--- src/rtl/qcl_breath_seq.sv ---
// Command-driven breathing/blink sequencer: accepts (half-period, transition count)
// and flips `o` every half-period of en_i events, retiring with a 1-cycle done_o.
module qcl_breath_seq #(
  parameter int width_p     = 24,
  parameter int cnt_width_p = 8
) (
  input  logic                   clk_i,
  input  logic                   reset_n_i,
  input  logic                   en_i,
  input  logic                   v_i,
  output logic                   ready_o,
  input  logic [width_p-1:0]     half_period_i,
  input  logic [cnt_width_p-1:0] toggles_i,
  input  logic                   abort_i,
  output logic                   o,
  output logic                   busy_o,
  output logic                   done_o,
  output logic [cnt_width_p-1:0] toggles_left_o,
  output logic [1:0]             state_o
);

  typedef enum logic [1:0] {
    IDLE = 2'd0,
    RUN  = 2'd1,
    DONE = 2'd2
  } state_e;

  localparam logic [width_p-1:0]     hp_one_lp  = width_p'(1);
  localparam logic [cnt_width_p-1:0] tog_one_lp = cnt_width_p'(1);

  state_e                 state_q, state_d;
  logic [width_p-1:0]     cnt_q, cnt_d;
  logic [width_p-1:0]     hp_q, hp_d;
  logic [cnt_width_p-1:0] tl_q, tl_d;
  logic                   cont_q, cont_d;
  logic                   o_q, o_d;

  // Handshake: a command transfers on any clock edge where v_i & ready_o;
  // ready_o depends on state only, and v_i outside IDLE is simply ignored.
  assign ready_o        = (state_q == IDLE);
  assign busy_o         = (state_q == RUN);
  assign done_o         = (state_q == DONE);
  assign o              = o_q;
  assign toggles_left_o = tl_q;
  assign state_o        = state_q;

  always_comb begin
    state_d = state_q;
    cnt_d   = cnt_q;
    hp_d    = hp_q;
    tl_d    = tl_q;
    cont_d  = cont_q;
    o_d     = o_q;
    case (state_q)
      IDLE: begin
        if (v_i) begin
          state_d = RUN;
          hp_d    = (half_period_i == '0) ? hp_one_lp : half_period_i;
          tl_d    = toggles_i;
          cont_d  = (toggles_i == '0);
          cnt_d   = '0;
          o_d     = 1'b0;
        end
      end
      RUN: begin
        // Abort takes priority over a terminal transition in the same cycle.
        if (abort_i) begin
          state_d = DONE;
          o_d     = 1'b0;
          cnt_d   = '0;
          tl_d    = '0;
        end else if (en_i) begin
          if (cnt_q == hp_q - hp_one_lp) begin
            cnt_d = '0;
            o_d   = ~o_q;
            if (!cont_q && tl_q != '0) begin
              tl_d = tl_q - tog_one_lp;
              if (tl_q == tog_one_lp) state_d = DONE;
            end
          end else begin
            cnt_d = cnt_q + hp_one_lp;
          end
        end
      end
      DONE: state_d = IDLE;
      default: state_d = IDLE;
    endcase
  end

  always_ff @(posedge clk_i or negedge reset_n_i) begin
    if (!reset_n_i) begin
      state_q <= IDLE;
      cnt_q   <= '0;
      hp_q    <= '0;
      tl_q    <= '0;
      cont_q  <= 1'b0;
      o_q     <= 1'b0;
    end else begin
      state_q <= state_d;
      cnt_q   <= cnt_d;
      hp_q    <= hp_d;
      tl_q    <= tl_d;
      cont_q  <= cont_d;
      o_q     <= o_d;
    end
  end

endmodule
--- config.mk ---
export PLATFORM = asap7
export DESIGN_NAME = qcl_breath_seq
export DESIGN_NICKNAME = d
export VERILOG_FILES = /design/src/rtl/qcl_breath_seq.sv
export SDC_FILE = /design/constraint.sdc
export NUM_CORES = 1
export LEC_CHECK = 0
export BUFFER_PORTS_ARGS = -buffer_cell BUFx2_ASAP7_75t_R
export CORE_UTILIZATION = 45
export CORNER = WC
export CTS_CLUSTER_DIAMETER = 5
export DETAILED_ROUTE_END_ITERATION = 10
export HOLD_SLACK_MARGIN = 12.0
export PLACE_DENSITY = 0.66
export SYNTH_ARGS = -nofsm -noshare
export SYNTH_HDL_FRONTEND = slang
export SYNTH_SLANG_ARGS = --single-unit
--- constraint.sdc ---
# times in ps, capacitances in fF
create_clock -name clk_i -period 880 [get_ports clk_i]
set_input_delay 88 -clock clk_i [delete_from_list [all_inputs] [get_ports clk_i]]
set_output_delay 88 -clock clk_i [all_outputs]
set_load 0.5 [all_outputs]
Yosys cells after proc, flatten, opt, wreduce, memory -nomap -nowiden:

Index checks and enable logic that the tools add are counted.

* bitwise gates (word level): 1
* eq/ne operators: 9
* reductions and logical operators: 12
* add/sub/neg operators: 3
* mux-type cells: 24

Operator list (number)
* 2-to-1 mux 24 bit: 5
* one-hot mux 24 bit (2 select lines): 1
* 2-to-1 mux 8 bit: 5
* adder 24 x 1 -> 24 bit, second input constant: 1
* == test 24 bit: 1
* zero test 24 bit: 1
* subtractor 24 x 1 -> 24 bit, second input constant: 1
* one-hot mux 8 bit (2 select lines): 1
* 2-to-1 mux 2 bit: 6
* AND reduction 5 bit: 2
* != test 3 x 2 -> 1 bit, second input constant: 3
* == test 8 x 1 -> 1 bit, second input constant: 1
* zero test 8 bit: 1
* nonzero test 8 bit: 1
* subtractor 8 x 1 -> 8 bit, second input constant: 1
* 2-to-1 mux 1 bit: 4
* one-hot mux 2 bit (2 select lines): 1
* AND reduction 4 bit: 1
* != test 3 bit, second input constant: 1
* AND reduction 3 bit: 1
* == test 2 x 1 -> 1 bit, second input constant: 1
* == test 2 bit, second input constant: 1
* zero test 2 bit: 1
* != test 2 bit, second input constant: 1
* 6 further kinds: 6

* logic and storage cells: 55
* register bits after elaboration: 60
* output and inout bits: 14

Logic depth before layout (Yosys ltp):

Gate-level depths: netlist of run 1.

* depth after elaboration: 7
* depth in mapped cells: 12
* gate-level depth less buffers: 8

Least setup slack after synthesis of run 1:

Ideal clock, no wire load.

* path kind: register to register
* start point: reg hp_q[0]
* end point: reg tl_q[0], in the netlist toggles_left_o[0]
* slack: 195.3 ps
* cell stages (with the launch flop): 12
* path buffers: 3
* data arrival time: 674.1 ps
* setup time: 10.6 ps
* period minus slack after synthesis: 684.7 ps
* cells stage by stage: DFFASRHQNx1 -> AND4x1 -> BUFx6f -> AND3x1 -> XNOR2x2 -> OR5x1 -> OR5x1 -> OR4x1 -> BUFx6f -> OR4x1 -> OA211x2 -> BUFx6f

* cells in the longest elaborated chain, start to end: 4

RTL lines
* start: declaration: line 33 `logic [width_p-1:0] hp_q, hp_d;`
* start signal: assignment: line 101 `hp_q <= hp_d;`
* subtractor 24 x 1 -> 24 bit: line 73 `if (cnt_q == hp_q - hp_one_lp) begin`
* == test 24 bit: line 73
* != test 3 x 2 -> 1 bit (no line)
* AND reduction 5 bit (no line)
* end signal: assignment: line 102 `tl_q <= tl_d;`
* end: declaration: line 34 `logic [cnt_width_p-1:0] tl_q, tl_d;`

No other way between the ends.
A chain may end at the register's enable or synchronous reset.

Worst setup path in the final report of run 1:

* start point: reg hp_q[0]
* end point: reg cnt_q[8]

* cells in the longest elaborated chain, start to end: 6

RTL lines
* subtractor 24 x 1 -> 24 bit: line 73
* == test 24 bit: line 73
* 2-to-1 mux 24 bit: line 73
* 2-to-1 mux 24 bit: line 72 `end else if (en_i) begin`
* 2-to-1 mux 24 bit: line 67 `if (abort_i) begin`
* one-hot mux 24 bit (2 select lines): line 54 `case (state_q)`
* end signal: assignment: line 100 `cnt_q <= cnt_d;`
* end: declaration: line 32 `logic [width_p-1:0] cnt_q, cnt_d;`

No other way between the ends. The select of a mux whose other input is x is not followed.

==> results of run 1 <==
## report_power, final
group	switching [mW]	internal, mW	total [mW]	leakage [nW]
registers	0.0316	0.0818	0.114	127
logic	0.0978	0.102	0.200	464
clock network	0.0209	0.0309	0.0518	33.2
## through the flow
stage / area [µm²] / hold slack [ps] / cells / setup slack [ps] / total power, mW
finish: 69.6 / 27.9 / 633 / 94.5 / 0.366
global route: 69.6 / 19.6 / 633 / 70.2 / 0.381
CTS: 69.6 / 23.9 / 633 / 101 / 0.366
floorplan: 63.0 / 59.8 / 498 / 195 / 0.288
detailed placement: 67.6 / 95.3 / 616 / 108 / 0.314
global placement: 67.6 / 92.5 / 616 / 123 / 0.312
## worst max-delay path, delay by kind of cell, from the launching register on
| family | cells | cell delay [ps] |
|---|---|---|
| simple gates | 7 | 510 |
| buf+inv | 1 | 63 |
| flops | 1 | 116 |
| compound gates | 1 | 85 |
## worst max-delay path by stage
stage,start,slack (ps),cells after the start,end
after floorplan,hp_q[0],195,11,toggles_left_o[0]
after global placement,hp_q[0],123,9,cnt_q[4]
after detailed placement,hp_q[0],108,9,cnt_q[4]
after CTS,hp_q[0],101,9,cnt_q[3]
after global routing,hp_q[0],70,9,cnt_q[3]
final,hp_q[0],95,9,cnt_q[8]
## state kept, by name (all words and copies together) (netlist names)
register / count
hp_q: 24
cnt_q: 24
state_o: 2
toggles_left_o: 8
cont_q: 1
o: 1
## timing repair
action	CTS	global route
hold buffers	1	0
endpoints found under the hold margin	6	0
setup endpoints to repair	0	0
gates resized for setup	0	0
## synthesized netlist by cell type
master                   number
AND2x2_ASAP7_75t_R           19
AND3x1_ASAP7_75t_R           39
AND4x1_ASAP7_75t_R           14
AND5x1_ASAP7_75t_R            5
AO211x2_ASAP7_75t_R           3
AO21x1_ASAP7_75t_R           37
AO21x2_ASAP7_75t_R            1
AO22x1_ASAP7_75t_R            6
AO32x1_ASAP7_75t_R            8
AOI211x1_ASAP7_75t_R          2
AOI21x1_ASAP7_75t_R          13
BUFx2_ASAP7_75t_R            12
BUFx3_ASAP7_75t_R             3
BUFx6f_ASAP7_75t_R            4
DFFASRHQNx1_ASAP7_75t_R      60
INVx1_ASAP7_75t_R            29
NAND2x1_ASAP7_75t_R          33
NAND3x1_ASAP7_75t_R           2
NOR2x1_ASAP7_75t_R           29
NOR3x1_ASAP7_75t_R            3
OA211x2_ASAP7_75t_R           5
OA21x2_ASAP7_75t_R            7
OA22x2_ASAP7_75t_R            1
OAI21x1_ASAP7_75t_R           6
OR2x2_ASAP7_75t_R            12
OR3x1_ASAP7_75t_R            19
OR4x1_ASAP7_75t_R            23
OR5x1_ASAP7_75t_R             9
TIEHIx1_ASAP7_75t_R           1
XNOR2x2_ASAP7_75t_R          22
XOR2x2_ASAP7_75t_R           12
## per-layer routing
layer / GRT usage [%] / up-vias / routed length [µm]
M7: 0 / - / 0
M1: - / 1722 / -
M2: 21.9 / 2581 / 525
M6: 0 / 0 / 0
M3: 15.6 / 264 / 573
M5: 3.35 / 0 / 39
M4: 2.59 / 38 / 114
## placed cells by master, fill, tap and decap left out, types with 3 or more instances in the layout
cell,netlist,final
XOR2x2_ASAP7_75t_R,12,12
AO211x2_ASAP7_75t_R,3,3
BUFx8_ASAP7_75t_R,0,5
NAND2x1_ASAP7_75t_R,33,33
AOI21x1_ASAP7_75t_R,13,13
DFFASRHQNx1_ASAP7_75t_R,60,60
OR2x2_ASAP7_75t_R,12,12
AO32x1_ASAP7_75t_R,8,8
XNOR2x2_ASAP7_75t_R,22,22
OAI21x1_ASAP7_75t_R,6,6
OA211x2_ASAP7_75t_R,5,5
TIEHIx1_ASAP7_75t_R,1,60
INVx1_ASAP7_75t_R,29,29
OA21x2_ASAP7_75t_R,7,7
BUFx4_ASAP7_75t_R,0,9
NOR3x1_ASAP7_75t_R,3,3
AND5x1_ASAP7_75t_R,5,5
OR3x1_ASAP7_75t_R,19,19
AO21x1_ASAP7_75t_R,37,37
BUFx2_ASAP7_75t_R,12,55
OR5x1_ASAP7_75t_R,9,9
AND3x1_ASAP7_75t_R,39,39
NOR2x1_ASAP7_75t_R,29,29
AND2x2_ASAP7_75t_R,19,19
AO22x1_ASAP7_75t_R,6,6
OR4x1_ASAP7_75t_R,23,23
AND4x1_ASAP7_75t_R,14,14
## kinds of logic (layout without fill, tap and decap cells)
family          Yosys count  count (layout)
simple gates            207             207
compound gates           89              89
flops                    60              60
buf+inv                  48              99
xor+xnor                 34              34
other cells               1              60
## final cells by class
class                           count  share of cell area (%)
Sequential cell                    60                    32.7
Timing Repair Buffer               54                    5.68
Multi-Input combinational cell    330                    49.8
Inverter                           29                    1.82
Tie cell                           60                    3.77
Clock buffer                       16                    2.79
Tap cell                           84                    3.52
==> results by stage, run 1 <==
Critical path:
- STA puts the critical path data required time at 963 ps.
- The arrival time of data at the critical path endpoint is approximately 870 ps.
- The cell depth of the worst flop-to-flop path is 9.
- STA classifies the critical path endpoint as a register.
- The worst register-to-register path ends at cnt_q[8].
- Traced cell by cell, the critical path runs through AND4x1 > AND3x1 > NOR2x1 > OR5x1 > OR5x1 > OR4x1 > AO21x2 > BUFx2 > AND3x1.
- For this design, the slowest cell found on the critical path is DFFASRHQNx1_ASAP7_75t_R.
- The element type at the critical path start is a register.
- The worst setup path is of the reg2reg kind.
- The highest cell delay on the worst timing path is 116 ps.
- The worst-case register-to-register setup slack is 95 ps.
- The startpoint identified for the worst register-to-register timing path is hp_q[0].
- The largest fanout on the critical path is 17.

STA:
- The count of final hold-check violations came to 0.
- The worst setup skew after layout is 6.30 ps.
- The final critical delay including setup and external delays is 785 ps.
- Timing would allow up to 1.27 GHz.
- Setup violations remaining at the end of the flow were counted as 0.
- The max-slew violation count was 0.
- The final critical path takes up 89.3% of the cycle.
- The worst slew slack as a fraction of its limit is between 30% and 40%.
- Setup total negative slack on the finished layout was measured at 0 ps.
- Setup repair after global routing left no endpoint under its margin.
- The worst-margin pin slew is 207 ps.

Clock network:
- The number of setup buffers added after CTS is 0.
- In this run the number of H-tree levels came out at 3.
- Counting along the longest clock path gives a buffer depth of 2.
- The number of buffers created by CTS is 9.
- The clock root buffer is BUFx4_ASAP7_75t_R.
- The clock edge transition at the registers on the reported setup and hold paths is 29 ps.
- At the later pin of the worst-skew pair, clock insertion delay measures 90 ps.
- The sink count of the clock tree is 60.
- TritonCTS built the clock tree.

Floorplanning:
- The floorplan step set the die height to 13.6 µm.
- The number of top-level pins is 51.
- The starting density of the core is 46.1%.
- The die covers 185 µm².
- The chip width is 13.6 µm.
- After floorplanning, the core was divided into 42 placement rows.
- The core region is 131 µm².

Synthesis:
- The post-synthesis share of cell area spent on and, or, nand and nor gates is 32.1%.
- The adder and majority cell fraction of the synthesized area is 0%.
- In the post-synthesis netlist, the biggest area contributors are DFFASRHQNx1_ASAP7_75t_R (38%), XNOR2x2_ASAP7_75t_R (5.8%), AND3x1_ASAP7_75t_R (5.6%), AO21x1_ASAP7_75t_R (5.4%), NAND2x1_ASAP7_75t_R (4.8%).
- After synthesis, the largest family of logic cells by area is simple AND/OR/NAND/NOR gates.
- Sequential elements use 37.6% of the synthesized area.
- The synthesized design contains 60 register bits.
- The area share of the leading cell type in the synthesized netlist is 37.6%.
- Synthesis produced a netlist whose cell count is 439.
- The cell area after synthesis is 60.4 µm².
- The library cell occupying the most area in the post-synthesis netlist is DFFASRHQNx1_ASAP7_75t_R.
- Synthesis instantiated 31 different standard cells from the library.
- The synthesized-area fraction occupied by ao, oa, aoi and oai cells is 16.2%.
- The post-synthesis xor/xnor area fraction is 9.03%.
- The synthesized area per cell is 0.138 µm².
- The synthesis warning total is 1.

Global route:
- Entering global routing, the biggest net connects 32 pins.
- For this run the aggregate overflow at the end of global routing stands at 0.
- Global routing consumed, over all layers together, 8.79% of the routing resources.
- The first-pass GRT wire length is 2020 µm.
- The number of global-route vias before repair was about 4100.

Hold path:
- The worst hold path stage count is 2.
- The class of the tightest hold or removal check is in2reg.
- The worst hold endpoint is hp_q[12].
- The start point of the worst min-delay path is half_period_i[12].

Drt:
- The number of antenna-violating nets in the routed design is 0.
- The via-per-instance ratio is 7.27.
- The total iterations of the first detailed-routing run is 3.
- The final layout contains routed wiring with a total length of roughly 1300 µm.
- In the routed design, unresolved DRC markers number 0.
- After detailed routing, the average wire length per cell comes to 1.98 µm.
- In this run, the number of DRC markers left after iteration 0 of detailed routing was 72.
- The total via count after detailed routing is 4605.

Placed design:
- Input and output buffers added on the ports amount to 50.
- The HPWL after detailed placement is 1010 µm.
- The final weighted congestion of routability-driven global placement is 0.617.

Pwr:
- Across the VDD grid, the largest voltage drop is 1610 µV.
- The power per standard cell area is 5250 nW/µm².
- In this run the static leakage power is 625 nW.

Cells and area:
- After the last flow step, the layout net total stands at about 580.
- The multi-input combinational cells in the finished layout cover a total of 34.6 µm².
- Cells fill approximately 53% of the core in the end.
- The area added between synthesis and finish is 15.2%.
- The repair_antennas step left the layout with diodes totalling 0.
- Across the whole layout, storage elements account for roughly 23 µm².
- Fill cells in the final layout number 715.
- The proportion of layout cells with a drive suffix above 1 is 27.7%.

Status:
- The run finished with clean final reports.

Flow run:
- The number of max-capacitance violations reported is 0.
Note: power is estimated with default switching activity, not from simulation.
==> inputs of run 2 (changes only) <==
Settings changed: MAX_ROUTING_LAYER set to M5.
==> results by stage, run 2 (same netlist as run 1, synthesis figures left out) <==
Pwr:
- The maximum vdd drop came to 1650 µV (was 1610 µV).
- The total leakage power is 622 nW (was 625 nW).
- The internal power summed over all cells came to 0.213 mW (was 0.215 mW).
- The power per standard cell area is 5240 nW/µm² (was 5250 nW/µm²).
- The overall power was 0.364 mW (was 0.366 mW).
- The switching power summed over all nets is 0.150 mW (about the same).
- The switching portion of total power is 41.3% (was 41.1%).
- The share of total power in the clock network is 13.8% (was 14.2%).
- The combinational fraction of design power is 54.9% (was 54.8%).
- The relative contribution of sequential cells to total power is 31.3% (was 31.1%).

Critical path:
- The sort of element at the end of the critical path is a register (unchanged).
- The arrival time of data at the critical path endpoint is 864 ps (was 868 ps).
- Cell breakdown of the critical path: AND4x1 > AND3x1 > NOR2x1 > OR5x1 > OR5x1 > OR4x1 > AO21x2 > BUFx2 > AND3x1 (unchanged).
- The highest cell delay on the worst timing path is 116 ps (about the same).
- The element type at the critical path start is a register (unchanged).
- The worst path required time is 962 ps (was 963 ps).
- The largest fanout on the critical path came to 17 (unchanged).
- The critical path start-end classification is reg2reg (unchanged).
- The slowest library cell on the worst path is DFFASRHQNx1_ASAP7_75t_R (unchanged).

Global route:
- The number of global-route vias before repair came to 4033 (was 4106).
- The pin count of the biggest net entering global routing is 32 (unchanged).
- The total grt overflow was 0 (unchanged).
- The combined global-route utilization of all metal layers was 11.1% (was 8.79%).
- The first-pass GRT wire length is 1990 µm (was 2020 µm).

Clock network:
- The cts-stage hold buffer count is 0 (was 1).
- The clock tree from TritonCTS is done (unchanged).
- The total of cells resized after clock tree synthesis is 0 (unchanged).
- The clock root buffer is BUFx4_ASAP7_75t_R (unchanged).
- The clock edge transition at the registers on the reported setup and hold paths came to 29 ps (about the same).
- The number of buffers between clock root and the deepest sink is 2 (unchanged).
- The number of setup buffers added after CTS was 0 (unchanged).
- The latest clock arrival within the worst-skew pair is 88 ps (was 90 ps).
- The sink count of the clock tree is 60 (unchanged).
- The number of buffers created by CTS is 9 (unchanged).
- The total number of H-tree levels is 3 (unchanged).

Floorplanning:
- The starting density of the core was 46.1% (unchanged).
- The number of top-level pins came to 51 (unchanged).
- The vertical die dimension was 13.6 µm (unchanged).
- The core footprint came to 131 µm² (unchanged).
- The die footprint is 185 µm² (unchanged).
- The chip width is 13.6 µm (unchanged).
- The floorplan row count is 42 (unchanged).

Drt:
- The total DRC errors in the routed layout is 0 (unchanged).
- The via-per-instance ratio was 7.17 (was 7.27).
- The iteration-0 DRC count of the detailed router is 95 (was 72).
- The total via count after detailed routing came to 4525 (was 4605).
- The final routed wire length divided by cell count is 1.99 µm (was 1.98 µm).
- The total iterations of the first detailed-routing run is 4 (was 3).
- The total wire length is 1250 µm (unchanged).
- The number of antenna-violating nets in the routed design came to 0 (unchanged).

Hold path:
- The class of the tightest hold or removal check was in2async (was in2reg).

Status:
- Outcome: finished, final reports clean (unchanged).

Cells and area:
- The number of diodes added for antenna fixing is 0 (unchanged).
- The final-layout fill cell count is 696 (was 715).
- The area added between synthesis and finish is 14.9% (was 15.2%).
- The final net count is 580 (was 581).
- Top library cells by usage in the layout, fill and taps aside: DFFASRHQNx1_ASAP7_75t_R (60), TIEHIx1_ASAP7_75t_R (60), BUFx2_ASAP7_75t_R (54), AND3x1_ASAP7_75t_R (39), AO21x1_ASAP7_75t_R (37) (was DFFASRHQNx1_ASAP7_75t_R (60), TIEHIx1_ASAP7_75t_R (60), BUFx2_ASAP7_75t_R (55), AND3x1_ASAP7_75t_R (39), AO21x1_ASAP7_75t_R (37)).
- The proportion of layout cells with a drive suffix above 1 was 27.4% (was 27.7%).

STA:
- The fraction of the cycle the final worst path needs is 88.8% (was 89.3%).
- Unrepaired setup endpoints after global routing: no (unchanged).
- The accumulated negative setup slack is 0 ps (unchanged).
- The worst slew slack as a fraction of its limit was 37.1% (was 35.4%).
- The number of setup violations in the final report came to 0 (unchanged).
- The worst-margin pin slew came to 201 ps (was 207 ps).
- The highest attainable clock frequency is 1.28 GHz (was 1.27 GHz).
- The count of final hold-check violations is 0 (unchanged).
- The final critical delay including setup and external delays is 781 ps (was 785 ps).
- The max-slew violation count was 0 (unchanged).
- The worst setup skew after layout came to 5.87 ps (was 6.30 ps).

Placed design:
- The HPWL after detailed placement is 1010 µm (about the same).
- The count of buffers from port buffering was 50 (unchanged).
- The final weighted congestion of routability-driven global placement is 0.674 (was 0.617).

Flow run:
- The number of max-capacitance violations reported was 0 (unchanged).
## run 2: changes by cell type in the layout (fill, tap and decap cells not counted), sizes merged
cell  delta
BUF      -2
## run 2: final timing paths
kind / start / endpoint / slack [ps] / depth (start not counted)
max: hp_q[0] / cnt_q[2] / 99 / 9
min reg2reg: cont_q / cont_q / 95 / 1
max in group asynchronous: reset_n_i / hp_q[18] / 694 / 2
min: reset_n_i / cnt_q[3] / 13 / 1
max reg2reg: hp_q[0] / cnt_q[2] / 99 / 9
min in group clk_i: half_period_i[14] / hp_q[14] / 29 / 2
## run 2: worst max-delay path, delay by kind of cell (launching register included)
| family | cells | cell delay (ps) |
|---|---|---|
| AND/OR/NAND/NOR | 7 | 510 |
| flip-flops | 1 | 116 |
| AO/OA/AOI/OAI | 1 | 84 |
| buffers and inverters | 1 | 61 |
## run 2: area by class of cell
cell class	count	area, µm²	area share (%)
tie	60	2.62	3.78
sequential	60	22.7	32.8
tap	84	2.45	3.53
inverter	29	1.27	1.83
clock buffer	15	1.82	2.62
multi-input combinational	330	34.6	49.9
timing repair buffer	53	3.88	5.59
## run 2: through the flow
stage | hold slack, ps | setup WS [ps] | util (%) | instance area, µm² | cells
after CTS | 14.8 | 104 | 53.0 | 69.4 | 631
after detailed placement | 95.7 | 109 | 51.6 | 67.6 | 616
after global routing | 14.4 | 74.4 | 53.0 | 69.4 | 631
after global placement | 92.5 | 122 | 51.6 | 67.6 | 616
after floorplan | 59.8 | 195 | - | 63.0 | 498
final | 13.5 | 98.7 | 53.0 | 69.4 | 631
## run 2: metal layers
layer  track usage [%]  wire length [µm]  up-vias
M7                   -                 0        -
M6                   -                 0        0
M5                2.04                26        0
M4                2.11               104       37
M3                15.8               583      261
M2                21.9               538     2508
M1                   -                 -     1719
## run 2: power groups by stage
stage / registers [mW] / clock network (mW) / logic [mW]
2_1_floorplan: 0.106 / 0 / 0.182
3_3_place_gp: 0.114 / 0 / 0.198
3_5_place_dp: 0.114 / 0 / 0.199
4_1_cts: 0.113 / 0.0510 / 0.199
5_1_grt: 0.116 / 0.0532 / 0.210
6_report: 0.114 / 0.0503 / 0.200
==> inputs of run 3 (changes only) <==
Settings changed: CORE_ASPECT_RATIO set to 2, RECOVER_POWER set to 25.
==> results by stage, run 3 (same netlist as run 1, synthesis figures left out) <==
Pwr:
- The switching portion of total power is 43.9% (was 41.3%).
- The maximum vdd drop is 2070 µV (was 1650 µV).
- The share of total power in the clock network is 13.1% (was 13.8%).
- The total leakage power is 619 nW (was 622 nW).
- The switching power summed over all nets is 0.160 mW (was 0.150 mW).
- The relative contribution of sequential cells to total power came to 31.7% (was 31.3%).
- The combinational fraction of design power is 55.3% (was 54.9%).
- The internal power summed over all cells was 0.204 mW (was 0.213 mW).
- The power per standard cell area is 5190 nW/µm² (was 5240 nW/µm²).

STA:
- Unrepaired setup endpoints after global routing: no (unchanged).
- The accumulated negative setup slack was 0 ps (unchanged).
- The count of final hold-check violations is 0 (unchanged).
- The worst slew slack as a fraction of its limit is 24.7% (was 37.1%).
- The number of setup violations in the final report is 0 (unchanged).
- The highest attainable clock frequency is 1.26 GHz (was 1.28 GHz).
- The final critical delay including setup and external delays is 792 ps (was 781 ps).
- The worst setup skew after layout is 6.92 ps (was 5.87 ps).
- The max-slew violation count is 0 (unchanged).
- The worst-margin pin slew is 241 ps (was 201 ps).
- The fraction of the cycle the final worst path needs is 90.0% (was 88.8%).

Cells and area:
- Top library cells by usage in the layout, fill and taps aside: DFFASRHQNx1_ASAP7_75t_R (60), TIEHIx1_ASAP7_75t_R (60), BUFx2_ASAP7_75t_R (53), AND3x1_ASAP7_75t_R (39), AO21x1_ASAP7_75t_R (37) (was DFFASRHQNx1_ASAP7_75t_R (60), TIEHIx1_ASAP7_75t_R (60), BUFx2_ASAP7_75t_R (54), AND3x1_ASAP7_75t_R (39), AO21x1_ASAP7_75t_R (37)).
- The area added between synthesis and finish is 16.4% (was 14.9%).
- The final net count is 580 (unchanged).
- The post-layout utilization of the core came to 53.2% (was 53.0%).
- The proportion of layout cells with a drive suffix above 1 is 27.6% (was 27.4%).
- The number of diodes added for antenna fixing was 0 (unchanged).
- The final-layout fill cell count is 737 (was 696).

Critical path:
- The critical path start-end classification was reg2reg (unchanged).
- The worst path required time was 964 ps (was 962 ps).
- The sort of element at the end of the critical path is a register (unchanged).
- The most common cell type on the critical path is OR5x1_ASAP7_75t_R.
- The highest cell delay on the worst timing path is 119 ps (was 116 ps).
- The element type at the critical path start is a register (unchanged).
- The slowest library cell on the worst path is DFFASRHQNx1_ASAP7_75t_R (unchanged).
- The count of buffering cells on the critical path with inverters included is 0 (was 1).
- The largest fanout on the critical path came to 25 (was 17).
- The largest delay contributor family on the critical path is simple AND/OR/NAND/NOR gates (unchanged).
- Cell breakdown of the critical path: AND4x1 > AND3x1 > NOR2x1 > OR5x1 > OR5x1 > OR4x1 > AO21x2 > OA211x2 (was AND4x1 > AND3x1 > NOR2x1 > OR5x1 > OR5x1 > OR4x1 > AO21x2 > BUFx2 > AND3x1).
- The arrival time of data at the critical path endpoint came to 875 ps (was 864 ps).

Clock network:
- The clock tree from TritonCTS is done (unchanged).
- The total of cells resized after clock tree synthesis is 0 (unchanged).
- The cts-stage hold buffer count is 1 (was 0).
- The number of buffers created by CTS is 9 (unchanged).
- The clock root buffer is BUFx4_ASAP7_75t_R (unchanged).
- The clock edge transition at the registers on the reported setup and hold paths is 35 ps (was 29 ps).
- The sink count of the clock tree is 60 (unchanged).
- The total number of H-tree levels is 3 (unchanged).
- The number of buffers between clock root and the deepest sink came to 2 (unchanged).
- The number of setup buffers added after CTS was 0 (unchanged).
- The latest clock arrival within the worst-skew pair was 91 ps (was 88 ps).

Placed design:
- The count of buffers from port buffering is 50 (unchanged).
- The final weighted congestion of routability-driven global placement is 0.677 (was 0.674).
- The HPWL after detailed placement is 1220 µm (was 1010 µm).

Global route:
- The total grt overflow is 0 (unchanged).
- The pin count of the biggest net entering global routing came to 35 (was 32).
- The first-pass GRT wire length was 2310 µm (was 1990 µm).
- The number of global-route vias before repair is 4512 (was 4033).
- The combined global-route utilization of all metal layers came to 13.2% (was 11.1%).

Floorplanning:
- The chip width came to 10.2 µm (was 13.6 µm).
- The starting density of the core is 45.7% (was 46.1%).
- The die footprint is 187 µm² (was 185 µm²).
- The vertical die dimension is 18.4 µm (was 13.6 µm).
- The number of top-level pins came to 51 (unchanged).
- The floorplan row count is 60 (was 42).
- The core footprint is 132 µm² (was 131 µm²).

Drt:
- The final routed wire length divided by cell count is 2.25 µm (was 1.99 µm).
- The number of antenna-violating nets in the routed design is 0 (unchanged).
- The iteration-0 DRC count of the detailed router was 50 (was 95).
- The total wire length was 1510 µm (was 1250 µm).
- The total DRC errors in the routed layout is 0 (unchanged).
- The total via count after detailed routing is 4587 (was 4525).
- The total iterations of the first detailed-routing run is 4 (unchanged).
- The via-per-instance ratio is 6.87 (was 7.17).

Status:
- Outcome: finished, final reports clean (unchanged).

Hold path:
- The class of the tightest hold or removal check is in2reg (was in2async).

Flow run:
- The number of max-capacitance violations reported is 0 (unchanged).
[run 3: changes by cell type in the layout (fill, tap and decap cells not counted), sizes merged]
cell	before	now
BUF	68	63
INV	29	35
[run 3: metrics by stage]
step	cells	hold WS, ps	cell area, µm²	setup WS [ps]	power [mW]
floorplan	498	59.8	63.0	195	0.288
global placement	651	98.1	68.6	106	0.315
detailed placement	651	100	68.6	101	0.317
CTS	668	22.6	70.3	93.9	0.365
global route	668	19.2	70.3	67.6	0.378
finish	668	25.0	70.3	88.4	0.365
[run 3: layout make-up]
cell class / instances / area [µm²] / share of cell area (%)
tie: 60 / 2.62 / 3.73
clock buffer: 10 / 1.12 / 1.60
multi-input combinational: 330 / 34.6 / 49.3
timing repair buffer: 53 / 3.86 / 5.49
tap: 120 / 3.50 / 4.98
inverter: 29 / 1.27 / 1.80
clock inverter: 6 / 0.569 / 0.808
sequential: 60 / 22.7 / 32.3
[run 3: final timing paths]
path	slack (ps)	cells past startpoint	end	from
worst max register to register	88	8	cnt_q[14]	hp_q[2]
worst min register to register	100	1	cont_q	cont_q
min in group asynchronous	46	2	state_o[1]	reset_n_i
worst max-delay path	88	8	cnt_q[14]	hp_q[2]
max in group asynchronous	625	3	cnt_q[22]	reset_n_i
worst min-delay path	25	2	hp_q[21]	half_period_i[21]
[run 3: per-layer routing]
layer  global-route usage [%]  wire length (µm)  up-vias
M3                       25.6               929      237
M1                          -                 -     1720
M4                       1.92                78       45
M7                          -                 0        -
M2                       16.3               425     2585
M6                          -                 0        0
M5                       4.04                72        0
[run 3: power groups by stage]
stage               clock (mW)  combinational (mW)  sequential (mW)
floorplan                    0               0.182            0.106
global placement             0               0.199            0.116
detailed placement           0               0.200            0.117
CTS                     0.0482               0.201            0.115
global route            0.0502               0.211            0.117
finish                  0.0477               0.202            0.116
